## config.mk

```make
export PLATFORM = ihp-sg13g2
export DESIGN_NAME = mips_register_write_arbiter
export DESIGN_NICKNAME = d
export VERILOG_FILES = /design/src/rtl/mips_register_write_arbiter_pkg.sv /design/src/rtl/mips_register_write_arbiter_result_queue.sv /design/src/rtl/mips_register_write_arbiter.sv
export SDC_FILE = /design/constraint.sdc
export NUM_CORES = 1
export LEC_CHECK = 0
export ABC_AREA = 1
export BUFFER_PORTS_ARGS = -buffer_cell sg13g2_buf_2
export CAP_MARGIN = 40
export CELL_PAD_IN_SITES_DETAIL_PLACEMENT = 1
export CELL_PAD_IN_SITES_GLOBAL_PLACEMENT = 2
export CORE_MARGIN = 24
export CORE_UTILIZATION = 38
export DETAILED_ROUTE_END_ITERATION = 6
export PLACE_DENSITY_LB_ADDON = 0.08
export REMOVE_ABC_BUFFERS = 1
export SLEW_MARGIN = 20
export SYNTH_ARGS = -nofsm -noshare
export SYNTH_HDL_FRONTEND = slang
export SYNTH_SLANG_ARGS = --single-unit
export TNS_END_PERCENT = 1
```

## constraint.sdc

```tcl
create_clock -name clk -period 1.9 [get_ports clk]
set_input_delay 0.095 -clock clk [delete_from_list [all_inputs] [get_ports clk]]
set_output_delay 0.095 -clock clk [all_outputs]
set_load 0.02 [all_outputs]
```

## src/rtl/mips_register_write_arbiter_pkg.sv

```systemverilog
// Shared definitions for the register write-port arbiter: scoreboard width,
// drain FSM encoding, starvation default and a small queue-occupancy helper.
package mips_register_write_arbiter_pkg;

  // Default number of architectural registers (width of the pending vector).
  localparam int PENDING_W = 32;

  // Default number of consecutive blocked cycles before a long result
  // takes the write port away from the pipeline.
  localparam int DEFAULT_STARVE = 4;

  // Drain FSM on the result-queue head.
  typedef enum logic [1:0] {
    DRAIN_IDLE  = 2'd0,
    DRAIN_WAIT  = 2'd1,
    DRAIN_FORCE = 2'd2
  } drain_state_t;

  // Occupancy of the 2-entry result queue, derived from its full/empty flags.
  function automatic logic [1:0] queue_occupancy(input logic full, input logic empty);
    logic [1:0] occ;
    if (full) begin
      occ = 2'd2;
    end else if (empty) begin
      occ = 2'd0;
    end else begin
      occ = 2'd1;
    end
    return occ;
  endfunction

endpackage

```

## src/rtl/mips_register_write_arbiter_result_queue.sv

```systemverilog
// Two-entry {addr, data} FIFO holding long-unit results until the write port
// is free. A pop in the same cycle as a push is allowed; a push into a full
// queue is ignored (the producer only pushes when not full).
module mips_register_write_arbiter_result_queue
  import mips_register_write_arbiter_pkg::*;
#(
  parameter int ADDR_W = 5,
  parameter int DATA_W = 32
) (
  input  logic              clk,
  input  logic              rst,
  input  logic              push,
  input  logic [ADDR_W-1:0] push_addr,
  input  logic [DATA_W-1:0] push_data,
  input  logic              pop,
  output logic [ADDR_W-1:0] head_addr,
  output logic [DATA_W-1:0] head_data,
  output logic              full,
  output logic              empty
);

  logic [ADDR_W-1:0] addr_mem [2];
  logic [DATA_W-1:0] data_mem [2];
  logic              wr_ptr;
  logic              rd_ptr;
  logic [1:0]        count;
  logic              do_push;
  logic              do_pop;

  assign full      = (count == 2'd2);
  assign empty     = (count == 2'd0);
  assign do_push   = push && !full;
  assign do_pop    = pop && !empty;
  assign head_addr = addr_mem[rd_ptr];
  assign head_data = data_mem[rd_ptr];

  // Pointer and occupancy bookkeeping; reset discards any queued entries.
  always_ff @(posedge clk) begin
    if (rst) begin
      wr_ptr <= 1'b0;
      rd_ptr <= 1'b0;
      count  <= 2'd0;
    end else begin
      if (do_push) begin
        wr_ptr <= ~wr_ptr;
      end
      if (do_pop) begin
        rd_ptr <= ~rd_ptr;
      end
      count <= count + {1'b0, do_push} - {1'b0, do_pop};
    end
  end

  // Entry storage; contents are only meaningful while counted as occupied.
  always_ff @(posedge clk) begin
    if (do_push) begin
      addr_mem[wr_ptr] <= push_addr;
      data_mem[wr_ptr] <= push_data;
    end
  end

endmodule

```

## src/rtl/mips_register_write_arbiter.sv

```systemverilog
// Shares the register file's single write port between pipeline writeback and
// the long-latency unit. Tracks outstanding long destinations in a pending
// scoreboard (issue stalls on RAW/WAW) and forces queued long results onto the
// port after STARVE blocked cycles so they cannot be starved.
module mips_register_write_arbiter
  import mips_register_write_arbiter_pkg::*;
#(
  parameter int DATA_W = 32,
  parameter int ADDR_L = PENDING_W,
  parameter int ADDR_W = $clog2(ADDR_L),
  parameter int STARVE = DEFAULT_STARVE
) (
  input  logic              clk,
  input  logic              rst,
  input  logic              wbValid,
  input  logic [ADDR_W-1:0] wbAddr,
  input  logic [DATA_W-1:0] wbData,
  output logic              wbStall,
  input  logic              lngValid,
  input  logic [ADDR_W-1:0] lngAddr,
  input  logic [DATA_W-1:0] lngData,
  output logic              lngReady,
  input  logic              issueLong,
  input  logic [ADDR_W-1:0] issueDst,
  input  logic [ADDR_W-1:0] issueSrc1,
  input  logic [ADDR_W-1:0] issueSrc2,
  output logic              issueStall,
  output logic [ADDR_W-1:0] wrAddr,
  output logic [DATA_W-1:0] wrData,
  output logic              wrEnable,
  output logic              busy
);

  localparam int CNT_W = $clog2(STARVE + 1);
  localparam logic [ADDR_W-1:0] ADDR_ZERO = {ADDR_W{1'b0}};

  logic [ADDR_L-1:0] pending;
  logic [ADDR_L-1:0] pending_set;
  logic [ADDR_L-1:0] pending_clr;
  drain_state_t      state;
  drain_state_t      state_next;
  logic [CNT_W-1:0]  starve_cnt;
  logic [CNT_W-1:0]  starve_cnt_next;
  logic              q_push;
  logic              q_pop;
  logic              q_full;
  logic              q_empty;
  logic [ADDR_W-1:0] q_head_addr;
  logic [DATA_W-1:0] q_head_data;
  logic [1:0]        occ_next;
  logic              issue_accept;
  logic              sel_valid;

  assign lngReady = !q_full && !rst;
  assign q_push   = lngValid && lngReady;
  assign busy     = (|pending) || !q_empty;

  mips_register_write_arbiter_result_queue #(
    .ADDR_W (ADDR_W),
    .DATA_W (DATA_W)
  ) u_result_queue (
    .clk       (clk),
    .rst       (rst),
    .push      (q_push),
    .push_addr (lngAddr),
    .push_data (lngData),
    .pop       (q_pop),
    .head_addr (q_head_addr),
    .head_data (q_head_data),
    .full      (q_full),
    .empty     (q_empty)
  );

  // Hazard check against the registered scoreboard; register 0 never stalls.
  always_comb begin
    issueStall = 1'b0;
    if (rst) begin
      issueStall = 1'b0;
    end else begin
      issueStall = ((issueSrc1 != ADDR_ZERO) && pending[issueSrc1])
                || ((issueSrc2 != ADDR_ZERO) && pending[issueSrc2])
                || ((issueDst  != ADDR_ZERO) && pending[issueDst]);
    end
  end

  assign issue_accept = issueLong && !issueStall && (issueDst != ADDR_ZERO);

  // Scoreboard set on accepted long issue, clear when the queue head is written.
  always_comb begin
    pending_set = {ADDR_L{1'b0}};
    pending_clr = {ADDR_L{1'b0}};
    for (int i = 0; i < ADDR_L; i++) begin
      pending_set[i] = issue_accept && (issueDst == ADDR_W'(i));
      pending_clr[i] = q_pop && (q_head_addr == ADDR_W'(i));
    end
  end

  // Drain FSM next state: pop when forced or when the pipeline leaves the port free.
  always_comb begin
    q_pop           = !q_empty && ((state == DRAIN_FORCE) || !wbValid);
    occ_next        = queue_occupancy(q_full, q_empty) + {1'b0, q_push} - {1'b0, q_pop};
    state_next      = state;
    starve_cnt_next = starve_cnt;
    if (q_pop) begin
      starve_cnt_next = {CNT_W{1'b0}};
      state_next      = (occ_next != 2'd0) ? DRAIN_WAIT : DRAIN_IDLE;
    end else if (!q_empty) begin
      starve_cnt_next = starve_cnt + CNT_W'(1);
      state_next      = (starve_cnt == CNT_W'(STARVE - 1)) ? DRAIN_FORCE : DRAIN_WAIT;
    end else begin
      starve_cnt_next = {CNT_W{1'b0}};
      state_next      = q_push ? DRAIN_WAIT : DRAIN_IDLE;
    end
  end

  // Write-port mux: pipeline wins except in FORCE, where it is held off.
  always_comb begin
    wrAddr    = wbAddr;
    wrData    = wbData;
    sel_valid = 1'b0;
    wbStall   = 1'b0;
    if (rst) begin
      sel_valid = 1'b0;
    end else begin
      case (state)
        DRAIN_FORCE: begin
          wrAddr    = q_head_addr;
          wrData    = q_head_data;
          sel_valid = 1'b1;
          wbStall   = 1'b1;
        end
        DRAIN_IDLE, DRAIN_WAIT: begin
          if (wbValid) begin
            sel_valid = 1'b1;
          end else if (!q_empty) begin
            wrAddr    = q_head_addr;
            wrData    = q_head_data;
            sel_valid = 1'b1;
          end else begin
            sel_valid = 1'b0;
          end
        end
        default: begin
          sel_valid = 1'b0;
        end
      endcase
    end
    wrEnable = sel_valid && (wrAddr != ADDR_ZERO);
  end

  // Scoreboard and drain FSM registers; reset drops everything unwritten.
  always_ff @(posedge clk) begin
    if (rst) begin
      pending    <= {ADDR_L{1'b0}};
      state      <= DRAIN_IDLE;
      starve_cnt <= {CNT_W{1'b0}};
    end else begin
      pending    <= (pending & ~pending_clr) | pending_set;
      state      <= state_next;
      starve_cnt <= starve_cnt_next;
    end
  end

endmodule
```

**Word-level counts from Yosys, hierarchy flattened**

Memories as Yosys holds them, arrays and structs flattened. A register that Yosys moved wholly into a read port is not among the register bits.
Index checks and enable logic that the tools add are counted.

- $add $sub $neg: 5
- Multiply operators: 0
- Divide/modulo/power cells: 0
- Magnitude comparators: 3
- Equality and inequality tests: 66
- Shift-type cells: 0
- Mux-type cells: 34
- Bitwise operators: 5
- Reductions and logical operators: 96

Operators by type and width:

| kind | count |
|---|---|
| $eq A5 B5 Y1 const B | 32 |
| $mux W32 | 3 |
| $eq A5 B4 Y1 const B | 16 |
| $logic_and A1 B1 Y1 | 75 |
| $pmux W32 S2 | 1 |
| $eq A5 B3 Y1 const B | 8 |
| $and A32 B32 Y32 | 1 |
| $not A32 Y32 | 1 |
| $or A32 B32 Y32 | 1 |
| $reduce_or A32 Y1 | 1 |
| $eq A5 B2 Y1 const B | 4 |
| $reduce_bool A5 Y1 | 4 |
| $lt A5 B6 Y1 const B | 3 |
| $mux W1 | 18 |
| $bmux W1 S5 | 3 |
| $mux W5 | 3 |
| $eq A5 B1 Y1 const B | 2 |
| $logic_not A5 Y1 | 2 |
| $pmux W5 S2 | 1 |
| $mux W2 | 4 |
| $logic_not A1 Y1 | 5 |
| $add A2 B1 Y2 | 2 |
| $eq A2 B2 Y1 const B | 2 |
| $logic_not A2 Y1 | 2 |
| 10 further kinds | 15 |

- Bits in registers: 41
- Bits in latches: 0
- Memory bits (writable): 74
- ROM bits: 0
- Input port bits: 94
- Output and inout bits: 42
- Memories kept: 2

Memories:

| memory | words | width | read ports | clocked after memory_dff | write ports | RTL line | source |
|---|---|---|---|---|---|---|---|
| u_result_queue.data_mem | 2 | 32 | 1 | 1 | 1 | mips_register_write_arbiter_result_queue.sv:23 | `logic [DATA_W-1:0] data_mem [2];` |
| u_result_queue.addr_mem | 2 | 5 | 1 | 1 | 1 | mips_register_write_arbiter_result_queue.sv:22 | `logic [ADDR_W-1:0] addr_mem [2];` |

**Logic depth before layout (Yosys ltp)**

Gate-level depths: netlist of run 1.

- Word-level depth: 11
- Gate-level depth with buffers: 19
- Gate-level depth less buffers: 17

**By module**

From an unflattened synthesis of run 1, not the netlist that was laid out.

- Cells, all modules: 1023
- Area total of the unflattened synthesis: 13782.0 µm²

Modules (own cells, without submodules):

| module | times used | cells an instance | area an instance (µm²) | sequential area each (µm²) |
|---|---|---|---|---|
| mips_register_write_arbiter | 1 | 667 | 7155.8 | 1812.6 |
| mips_register_write_arbiter_result_queue | 1 | 356 | 6626.2 | 3870.1 |

**Worst setup path before layout of run 1**

OpenSTA, ideal clock, no wires.

- Path kind: input to register
- From: input port issueDst[1]
- To: register pending[15]
- Data arrival time: 1108 ps
- Required time: 1774 ps
- Slack: 666 ps
- Stages: 18
- Path buffers: 2
- Cells stage by stage: buf_16 nor2_2 buf_8 nand2_2 nand2_2 nor2_2 nor2_1 nor2_2 nand2_2 nand2_2 nand2_2 nor2_2 nand2_2 nand2_2 inv_1 nor2b_2 nand3_1 a21oi_1

- Longest elaborated chain between the ends: 10

RTL lines:

| element | RTL line | source |
|---|---|---|
| start: declaration | mips_register_write_arbiter.sv:24 | `input logic [ADDR_W-1:0] issueDst,` |
| $bmux W1 S5 | mips_register_write_arbiter.sv:82 | `\|\| ((issueDst != ADDR_ZERO) && pending[issueDst]);` |
| $mux W1 (not written as such) | mips_register_write_arbiter.sv:82 |  |
| $logic_and A1 B1 Y1 * | mips_register_write_arbiter.sv:82 |  |
| $logic_or A1 B1 Y1 * | mips_register_write_arbiter.sv:82 |  |
| $mux W1 * | mips_register_write_arbiter.sv:77 | `if (rst) begin` |
| named net issueStall | mips_register_write_arbiter.sv:27 | `output logic issueStall,` |
| $logic_not A1 Y1 * | mips_register_write_arbiter.sv:86 | `assign issue_accept = issueLong && !issueStall && (issueDst != ADDR_ZERO);` |
| $logic_and A1 B1 Y1 * (2 in a row) | mips_register_write_arbiter.sv:86 |  |
| $logic_and A1 B1 Y1 * | mips_register_write_arbiter.sv:93 | `pending_set[i] = issue_accept && (issueDst == ADDR_W'(i));` |
| $or A32 B32 Y32 * | mips_register_write_arbiter.sv:158 | `pending <= (pending & ~pending_clr) \| pending_set;` |
| end signal: assignment | mips_register_write_arbiter.sv:154 | `pending <= {ADDR_L{1'b0}};` |
| end signal: assignment | mips_register_write_arbiter.sv:158 |  |
| end: declaration | mips_register_write_arbiter.sv:37 | `logic [ADDR_L-1:0] pending;` |

The timed path passes the listed nets; every way through them passes the cells marked *. The select of a mux whose other input is x is not followed.
A chain may end at the register's enable or synchronous reset.

**Worst setup path after layout of run 1**

- From: register u_result_queue.count[0]
- To: output port wrData[24]

- Longest elaborated chain between the ends: 5

RTL lines:

| element | RTL line | source |
|---|---|---|
| start: declaration | mips_register_write_arbiter_result_queue.sv:26 | `logic [1:0] count;` |
| start signal: assignment | mips_register_write_arbiter_result_queue.sv:50 | `count <= count + {1'b0, do_push} - {1'b0, do_pop};` |
| $logic_not A2 Y1 | mips_register_write_arbiter_result_queue.sv:31 | `assign empty = (count == 2'd0);` |
| $mux W32 | mips_register_write_arbiter.sv:135 | `end else if (!q_empty) begin` |
| $mux W32 | mips_register_write_arbiter.sv:133 | `if (wbValid) begin` |
| $pmux W32 S2 | mips_register_write_arbiter.sv:125 | `case (state)` |
| $mux W32 | mips_register_write_arbiter.sv:122 | `if (rst) begin` |
| end: declaration | mips_register_write_arbiter.sv:29 | `output logic [DATA_W-1:0] wrData,` |

No other way between the ends.

==> results_dict.tcl, run 1 <==
set metrics [dict create \
    swShare_pct 19.6 \
    p_clk_share_pct 42.1 \
    syn_avg_cell_area_um2 13.2 \
    core_area_um2 33500 \
    synth_compound_area_share_pct 16.2 \
    grtUsageTotal_pct 8.35 \
    syn_to_final_growth_pct 33.5 \
    p_int_uw 6700 \
    rsz0062_at_grt "no" \
    wirelength_um 33900 \
    ys.warnings.count 1 \
    crit_chain "nor2_1, o21ai_1, nand2_2, buf_4, buf_1, buf_1, nand2_1, o21ai_1, buf_2" \
    start_util_pct 38.8 \
    dieArea_um2 54300 \
    cp.required_ns 1.80 \
    period_share_pct 88.2 \
    post-place-ws_ns 0.235 \
    dr_wl_metal3_um 15000 \
    ir_worst_vdd_mv 7.43 \
    die_h_um 233 \
    cts_buffer_depth 3 \
    worst_pin_slew_ns 0.314 \
    cp-start-kind "flop" \
    drive_gt1_share_pct 19.4 \
    comb_power_share_pct 11.3 \
    synth_seq_area_share_pct 43.7 \
    num_rows 48 \
    maxCapViolations 0 \
    finClkSkew_ns 0.0128 \
    insertedDiodeCount 0 \
    cpMaxStageDelayCell "buf_1" \
    first_iter_violations 295 \
    hold_viol 0 \
    violations "fanout limit" \
    grt_pass1_vias 7905 \
    worstPathMaxFanout 8 \
    ant_nets 0 \
    n_fill_cell 2433 \
    cts_tree "done" \
    metal2_length_um 18200 \
    path_buf_inv 4 \
    r2r-end "pending[29]$_SDFF_PP0_" \
    status "finished with violations" \
    utilization_pct 51.8 \
    reg2reg_from "pending[6]$_SDFF_PP0_" \
    netlist_area_um2 13000 \
    cp_num_cells 9 \
    synth_comb_area_leader "simple AND/OR/NAND/NOR gates" \
    finalPower_uw 8320 \
    yosys.area_share.xor_xnor_pct 0 \
    synth.area.mux_share_pct 0.139 \
    p_per_area_nw_per_um2 479 \
    finalSetupViolCount 0 \
    worstHoldEndpoint "u_result_queue.count[0]$_SDFF_PP0_" \
    tap_cells 0 \
    clkSinkCount 116 \
    dpl.hpwl_um 26500 \
    drv_slew 0 \
    portBuffers 135 \
    slew_headroom_pct 87.5 \
    grt_pass1_wl_um 52500 \
    multiInputGateArea_um2 6190 \
    holdCritStartpoint "lngValid" \
    endpoint_kind "output port" \
    cts_root_buffer "buf_8" \
    rr_worst_depth 16 \
    gr-total-overflow 0 \
    antenna_found_initial 0 \
    p_sw_uw 1630 \
    regToRegSetupSlack_ns 0.31 \
    hold_class "in2reg" \
    leakagePower_uw 0.987 \
    synth_ff_type "dfrbpq_1" \
    finalWorstSetupSlack_ns 0.223 \
    ys_types 28 \
    whs_path_depth 4 \
    ys_ff_latch 116 \
    finalCriticalPeriod_ns 1.68 \
    regArea_um2 5680 \
    dr_wl_metal4_um 790 \
    fp.dieW_um 233 \
    clk_pin_slew_ns 0.02 \
    max_freq_ghz 0.596 \
    postSynthCellCount 983 \
    critPathArrivalTime_ns 1.58 \
    seqPwrFrac_pct 46.6 \
    path_class "reg2out" \
    gp_congestion 0.528 \
    num_vias 7227 \
    wl_per_cell_um 24.9 \
    numCtsBuffers 49 \
    final_nets 1445 \
    cts.htree.levels 5 \
    clk_latency_ns 0.37 \
    setup_tns_ns 0 \
    viasPerCell 5.31 \
    grt_start_max_net_pins 17 \
    firstDrtPassIters 4 \
    critPathMaxStageDelay_ns 0.20 \
    synth-simple-area-share_pct 31.2 \
    drcViolationCount 0 \
    drv_fanout 1 \
    pin_count 136 \
    worst_path_dominant_cell_family "buffers and inverters" \
]
## state kept, by name, summed over array words and instances (netlist names), named ones only
signal,flops
u_result_queue.wr_ptr,1
state,2
pending,32
u_result_queue.rd_ptr,1
u_result_queue.data_mem,64
u_result_queue.count,2
starve_cnt,3
u_result_queue.addr_mem,10
## cells in the mapped netlist (7+ instances only)
cell	number	area share, %
nor2_2	19	1.6
nand2_2	30	2.5
nor2b_1	50	3.5
o21ai_1	162	11
dfrbpq_1	116	44
nand3_1	33	2.3
buf_1	39	2.2
inv_1	85	3.6
nor2_1	81	4.5
nor4_1	7	0.59
nand2b_1	47	3.3
a21oi_1	62	4.3
nor3_1	36	2.5
nand2_1	172	9.6
## cells by family (layout without fill, tap and decap cells)
family,count (synthesis),after routing
mux,1,1
buf+inv,150,413
compound gates,231,231
flops,116,116
other cells,1,116
simple gates,484,484
## cell usage in the layout (no fill, tap or decap), types with 47 or more instances in the layout
| master | synthesis | routed |
|---|---|---|
| buf_1 | 39 | 69 |
| o21ai_1 | 162 | 162 |
| nor2b_1 | 50 | 50 |
| a21oi_1 | 62 | 62 |
| dfrbpq_1 | 116 | 115 |
| nand2b_1 | 47 | 47 |
| buf_2 | 6 | 145 |
| tiehi | 1 | 116 |
| inv_1 | 85 | 97 |
| nand2_1 | 172 | 171 |
| nor2_1 | 81 | 81 |
## final cells by class
type	count	share of cell area, %
multi-input combinational	716	35.7
clock inverter	12	0.376
sequential	116	32.7
clock buffer	49	8.66
inverter	93	3.06
timing repair buffer	259	14.7
tie	116	4.85
## metrics by stage
stage / hold WS, ns / std cells / cell area (um2)
global route: 0.0250 / 1361 / 17400
detailed placement: 0.269 / 1259 / 15100
global placement: 0.259 / 1258 / 15100
finish: 0.0454 / 1361 / 17400
CTS: 0.0191 / 1359 / 17300
floorplan: 0.148 / 1041 / 13200
## routing by layer
metal | GRT usage, % | vias up | share of wire [%]
Metal1 | - | 3903 | -
Metal2 | 20.4 | 3217 | 54
Metal3 | 13.7 | 107 | 44
Metal4 | 0 | 0 | 2.3
Metal5 | 0 | - | 0
## worst min-delay path: stages
cell,delay (ns)
buf_2,0.06
nand2_1,0.08
and2_1,0.11
nor3_1,0.03
## timing repair
action	in CTS	in global routing
setup buffers	0	2
hold endpoints to repair	79	0
resized for setup	2	4
hold buffers	39	0
cloned	0	0
setup endpoints to repair	7	12
## worst max-delay path by stage
| stage | startpoint | to |
|---|---|---|
| after floorplan | u_result_queue.count[0]$_SDFF_PP0_ | u_result_queue.addr_mem[1][0]$_DFFE_PP_ |
| after global placement | issueSrc1[2] | pending[29]$_SDFF_PP0_ |
| after detailed placement | issueDst[0] | pending[29]$_SDFF_PP0_ |
| after CTS | u_result_queue.count[0]$_SDFF_PP0_ | wrData[12] |
| after global routing | u_result_queue.count[0]$_SDFF_PP0_ | wrData[24] |
| final | u_result_queue.count[0]$_SDFF_PP0_ | wrData[24] |
## power groups by stage
stage	sequential (uW)	clock [uW]	combinational, uW
after detailed placement	3900	0	881
after global placement	3890	0	869
after global routing	3910	3710	1060
after CTS	3880	3560	941
final	3880	3510	940
after floorplan	3870	0	569
(Power assumes the default switching activity.)
==> inputs of run 2 (changes only) <==
- CORE_MARGIN: 24 -> 22
- CORE_UTILIZATION: 38 -> 35
- clock period: 1.9 -> 1.7 ns (I/O delays scaled with it)
==> run 2 against run 1 <==
  * The flow still finishes with violations (fanout limit)
  * Largest power group unchanged
  * Routed wire length is 2.8% higher
  * Largest cell class unchanged
  * Combinational power rose by 15%
  * Final cell count grew 1.0%
  * Sequential power is 12% higher
  * Critical path type unchanged
  * Critical endpoint is now busy
==> results_dict.tcl, run 2 (same netlist as run 1, synthesis figures left out) <==
set metrics [dict create \
    largest_reg_flops 64 \
    grtUsageTotal_pct 8.39 \
    regMostFlops "u_result_queue.data_mem" \
    drive_gt1_share_pct 21.6 \
    dieArea_um2 56100 \
    setup_tns_ns 0 \
    place_area_um2 15300 \
    insertedDiodeCount 0 \
    viasPerCell 5.31 \
    cts.htree.levels 5 \
    slew_headroom_pct 90.6 \
    reg.largest.list "u_result_queue.data_mem (64), pending (32), u_result_queue.addr_mem (10)" \
    status "finished with violations" \
    final_cell_mix "nand2_1 (171), o21ai_1 (162), buf_2 (158)" \
    fp.dieW_um 237 \
    core_area_um2 36400 \
    antenna_found_initial 0 \
    start_util_pct 35.8 \
    post-place-cells 1273 \
    drcViolationCount 0 \
    max_freq_ghz 0.637 \
    hold_slack_ns 0.0395 \
    whs_path_depth 4 \
    critPathMaxStageDelay_ns 0.21 \
    regToRegSetupSlack_ns 0.18 \
    dpl.hpwl_um 27400 \
    worst_pin_slew_ns 0.236 \
    critPathArrivalTime_ns 1.49 \
    r2r-end "pending[5]$_SDFF_PP0_" \
    portBuffers 135 \
    cts_tree "done" \
    endpoint "busy" \
    leakagePower_uw 1.14 \
    cp-start-kind "flop" \
    crit_start "pending[27]$_SDFF_PP0_" \
    final_nets 1459 \
    finalSetupViolCount 0 \
    cpMaxStageDelayCell "dfrbpq_1" \
    violations "fanout limit" \
    crit_chain "buf_1, nor4_2, nand4_1, nor3_2, nand4_1, buf_2" \
    first_iter_violations 277 \
    gp_congestion 0.533 \
    finClkSkew_ns 0.00593 \
    cp_common_cell "nand4_1" \
    clk_pin_slew_ns 0.02 \
    worst_path_dominant_cell_family "simple AND/OR/NAND/NOR gates" \
    hold_viol 0 \
    clkSinkCount 116 \
    layout.cells.most_common "nand2_1" \
    rr_worst_depth 15 \
    worstPathMaxFanout 4 \
    grt_start_max_net_pins 17 \
    pin_count 136 \
    gr-total-overflow 0 \
    endpoint_kind "output port" \
    wl_per_cell_um 25.4 \
    cts_buffer_depth 3 \
    cp_num_cells 6 \
    maxCapViolations 0 \
    hold_class "in2reg" \
    wirelength_um 34900 \
    period_share_pct 92.4 \
    num_rows 50 \
    firstDrtPassIters 4 \
    reg2reg_from "pending[16]$_SDFF_PP0_" \
    die_h_um 237 \
    num_vias 7295 \
    final_cell_area_um2 17600 \
    drv_slew 0 \
    ir_worst_vdd_mv 12.7 \
    cp.required_ns 1.62 \
    grt_pass1_wl_um 53600 \
    p_per_area_nw_per_um2 531 \
    cts_root_buffer "buf_8" \
    fin_cells 1375 \
    ant_nets 0 \
    path_buf_inv 2 \
    tap_cells 0 \
    clk_latency_ns 0.37 \
    grt_pass1_vias 7923 \
    drv_fanout 1 \
    syn_to_final_growth_pct 35.5 \
    path_class "reg2out" \
    numCtsBuffers 49 \
    finalCriticalPeriod_ns 1.57 \
    rsz0062_at_grt "yes" \
]
==> run 2: timing repair <==
| action | 4_1_cts | 5_1_grt |
|---|---|---|
| setup endpoints to repair | 20 | 23 |
| endpoints found under the hold margin | 79 | 0 |
| hold buffers | 39 | 0 |
| gates resized for setup | 8 | 19 |
| pin swaps | 0 | 1 |
| setup buffers | 0 | 2 |
==> run 2: worst min-delay path by stage <==
stage,end,slack (ns),startpoint
6_report,u_result_queue.count[0]$_SDFF_PP0_,0.04,lngValid
5_1_grt,u_result_queue.count[0]$_SDFF_PP0_,0.03,lngValid
4_1_cts,u_result_queue.count[0]$_SDFF_PP0_,0.02,lngValid
3_5_place_dp,starve_cnt[0]$_SDFF_PP0_,0.26,starve_cnt[0]$_SDFF_PP0_
3_3_place_gp,starve_cnt[1]$_SDFF_PP0_,0.26,starve_cnt[1]$_SDFF_PP0_
2_1_floorplan,pending[15]$_SDFF_PP0_,0.14,rst
==> run 2: final cells by class <==
cell class,instances,area [um2]
clock buffer,49,1500
sequential,116,5700
tie,116,842
fill,2689,18800
inverter,93,537
clock inverter,12,65.3
multi-input combinational,716,6220
timing repair buffer,273,2760
==> run 2: stage by stage <==
| stage | util [%] | setup slack (ns) | total power [uW] |
|---|---|---|---|
| 6_report | 48.5 | 0.130 | 9360 |
| 5_1_grt | 48.5 | -0.0215 | 9720 |
| 4_1_cts | 48.2 | 0.0216 | 9410 |
| 3_5_place_dp | 42.1 | 0.0662 | 5360 |
| 3_3_place_gp | 42.1 | 0.0729 | 5340 |
| 2_1_floorplan | - | -0.635 | 4960 |
==> run 2: layer usage <==
layer	routed length, um	share of wire, %	GRT usage, %
Metal2	19100	55	20.7
Metal3	15500	44	13.6
Metal4	313	0.90	0
Metal5	0	0	0
==> run 2: tightest hold or removal path: stages <==
cell	delay, ns
buf_2	0.06
nand2_1	0.09
and2_1	0.11
nor3_1	0.03
==> run 2: power by group <==
part	switching, uW	total [uW]	internal (uW)
clock network	1140	3950	2810
registers	130	4330	4200
logic	586	1080	491
==> inputs of run 3 (changes only) <==
- RECOVER_POWER: default -> 50
==> run 3 against run 2 <==
  * Clock skew barely moved
  * Core utilization fell by 0.16 points
  * Highest routed layer unchanged
  * Fmax rose by 0.79%
  * Worst setup slack improved by 0.012 ns
  * Combinational power barely moved
  * Final cell count did not move
  * Largest power group unchanged
  * Global-route usage did not move
  * The flow still finishes with violations (fanout limit)
  * Non-clock buffer count did not move
  * Register-to-register slack barely moved
  * Final area fell by 0.33%
  * Die area did not move
==> results_dict.tcl, run 3 (same netlist as run 1, synthesis figures left out) <==
set metrics [dict create \
    status "finished with violations" \
    violations "fanout limit" \
    finalPower_uw 9340 \
    grt_start_max_net_pins 17 \
    swShare_pct 19.8 \
    worst_pin_slew_ns 0.234 \
    slew_headroom_pct 90.7 \
    comb_power_share_pct 11.4 \
    worstHoldEndpoint "u_result_queue.count[0]$_SDFF_PP0_" \
    dpl.hpwl_um 27400 \
    cts_tree "done" \
    p_int_uw 7490 \
    p_clk_share_pct 42.2 \
    leakagePower_uw 1.15 \
    path_class "reg2out" \
    reg2reg_from "pending[16]$_SDFF_PP0_" \
    reg.largest.list "u_result_queue.data_mem (64), pending (32), u_result_queue.addr_mem (10)" \
    clk_latency_ns 0.37 \
    p_sw_uw 1850 \
    antenna_found_initial 0 \
    viasPerCell 5.30 \
    cp-start-kind "flop" \
    gr-total-overflow 0 \
    grt_pass1_vias 7923 \
    place_area_um2 15300 \
    p_per_area_nw_per_um2 532 \
    finalCriticalPeriod_ns 1.56 \
    critPathMaxStageDelay_ns 0.22 \
    drive_gt1_share_pct 20.4 \
    numCtsBuffers 49 \
    wirelength_um 34900 \
    core_area_um2 36400 \
    first_iter_violations 275 \
    rsz0062_at_grt "yes" \
    dieArea_um2 56100 \
    regMostFlops "u_result_queue.data_mem" \
    drv_fanout 1 \
    ir_worst_vdd_mv 12.7 \
    fin_cells 1375 \
    insertedDiodeCount 0 \
    die_h_um 237 \
    num_rows 50 \
    drv_slew 0 \
    largest_reg_flops 64 \
    final_cell_mix "nand2_1 (172), o21ai_1 (162), buf_2 (147)" \
    wl_per_cell_um 25.4 \
    tap_cells 0 \
    firstDrtPassIters 4 \
    hold_class "in2reg" \
    hold_viol 0 \
    cts.htree.levels 5 \
    maxCapViolations 0 \
    finalSetupViolCount 0 \
    critPathArrivalTime_ns 1.47 \
    r2r-end "pending[5]$_SDFF_PP0_" \
    fp.dieW_um 237 \
    start_util_pct 35.8 \
    pin_count 136 \
    layout.cells.most_common "nand2_1" \
    num_vias 7293 \
    ant_nets 0 \
    setup_tns_ns 0 \
    finClkSkew_ns 0.00638 \
    syn_to_final_growth_pct 35.1 \
    holdCritStartpoint "lngValid" \
    portBuffers 135 \
    rr_worst_depth 15 \
    cpMaxStageDelayCell "dfrbpq_1" \
    cts_root_buffer "buf_8" \
    final_nets 1459 \
    utilization_pct 48.3 \
    max_freq_ghz 0.642 \
    cts_buffer_depth 3 \
    drcViolationCount 0 \
    gp_congestion 0.533 \
    seqPwrFrac_pct 46.4 \
    clk_pin_slew_ns 0.02 \
    grt_pass1_wl_um 53600 \
    regToRegSetupSlack_ns 0.19 \
    crit_chain "buf_2, buf_4, buf_2, buf_2, o21ai_1, o21ai_1, buf_2" \
    post-place-cells 1273 \
    clkSinkCount 116 \
    final_cell_area_um2 17600 \
    whs_path_depth 4 \
    grtUsageTotal_pct 8.39 \
    endpoint_kind "output port" \
    worstPathMaxFanout 8 \
    period_share_pct 91.6 \
    cp.required_ns 1.62 \
    cp_common_cell "buf_2" \
]
[run 3: cell count changes in the layout (fill, tap and decap cells not counted)]
cell,previous run,this run
nand2_2,31,30
nor2_1,81,82
nand2_1,171,172
buf_2,158,147
nor2_2,19,18
buf_8,38,37
buf_1,63,77
buf_4,8,6
[run 3: through the flow]
stage | hold slack, ns | worst slack [ns]
after floorplan | 0.138 | -0.635
after global placement | 0.259 | 0.0729
after detailed placement | 0.264 | 0.0662
after CTS | 0.0192 | 0.0216
after global routing | 0.0288 | -0.0215
final | 0.0400 | 0.142
[run 3: cell type report]
type,count,area [um2]
clock buffers,49,1500
clock inverters,12,65.3
fillers,2692,18800
inverters,93,537
multi-input cells,716,6210
flip-flops and latches,116,5700
tie cells,116,842
repair buffers,273,2710
[run 3: worst max path at each step]
stage                                                  start                                 endpoint  slack (ns)  cells after the start
after floorplan           u_result_queue.count[0]$_SDFF_PP0_  u_result_queue.addr_mem[1][0]$_DFFE_PP_       -0.63                      5
after global placement                           issueDst[0]                   pending[25]$_SDFF_PP0_        0.07                     20
after detailed placement                         issueDst[0]                   pending[26]$_SDFF_PP0_        0.07                     20
after CTS                 u_result_queue.count[0]$_SDFF_PP0_                                 wrEnable        0.02                      8
after global routing                                    flop                                wrData[7]       -0.02                      7
final                                                   flop                                wrData[7]        0.14                      7
[run 3: worst max-delay path, delay by kind of cell (launching register included)]
family	cells	cell delay, ns
AO/OA/AOI/OAI	2	0.20
buffers and inverters	5	0.68
flip-flops	1	0.22
[run 3: power by group through the flow]
stage	clock network (uW)	registers [uW]	logic, uW
6_report	3950	4330	1070
5_1_grt	4150	4360	1200
4_1_cts	4000	4330	1070
3_5_place_dp	0	4360	1010
3_3_place_gp	0	4350	991
2_1_floorplan	0	4320	636
[run 3: routing by layer]
metal   vias to the layer above  track usage [%]  wire [um]
Metal5                        -                0          0
Metal3                       68             13.6      15500
Metal4                        0                0        557
Metal2                     3301             20.7      18800
Metal1                     3924                -          -
[run 3: what timing repair did]
item | CTS | global route
resized for setup | 8 | 19
hold buffers | 39 | 0
endpoints found under the hold margin | 79 | 0
pin swaps | 0 | 1
setup endpoints to repair | 20 | 23
setup buffers | 0 | 2
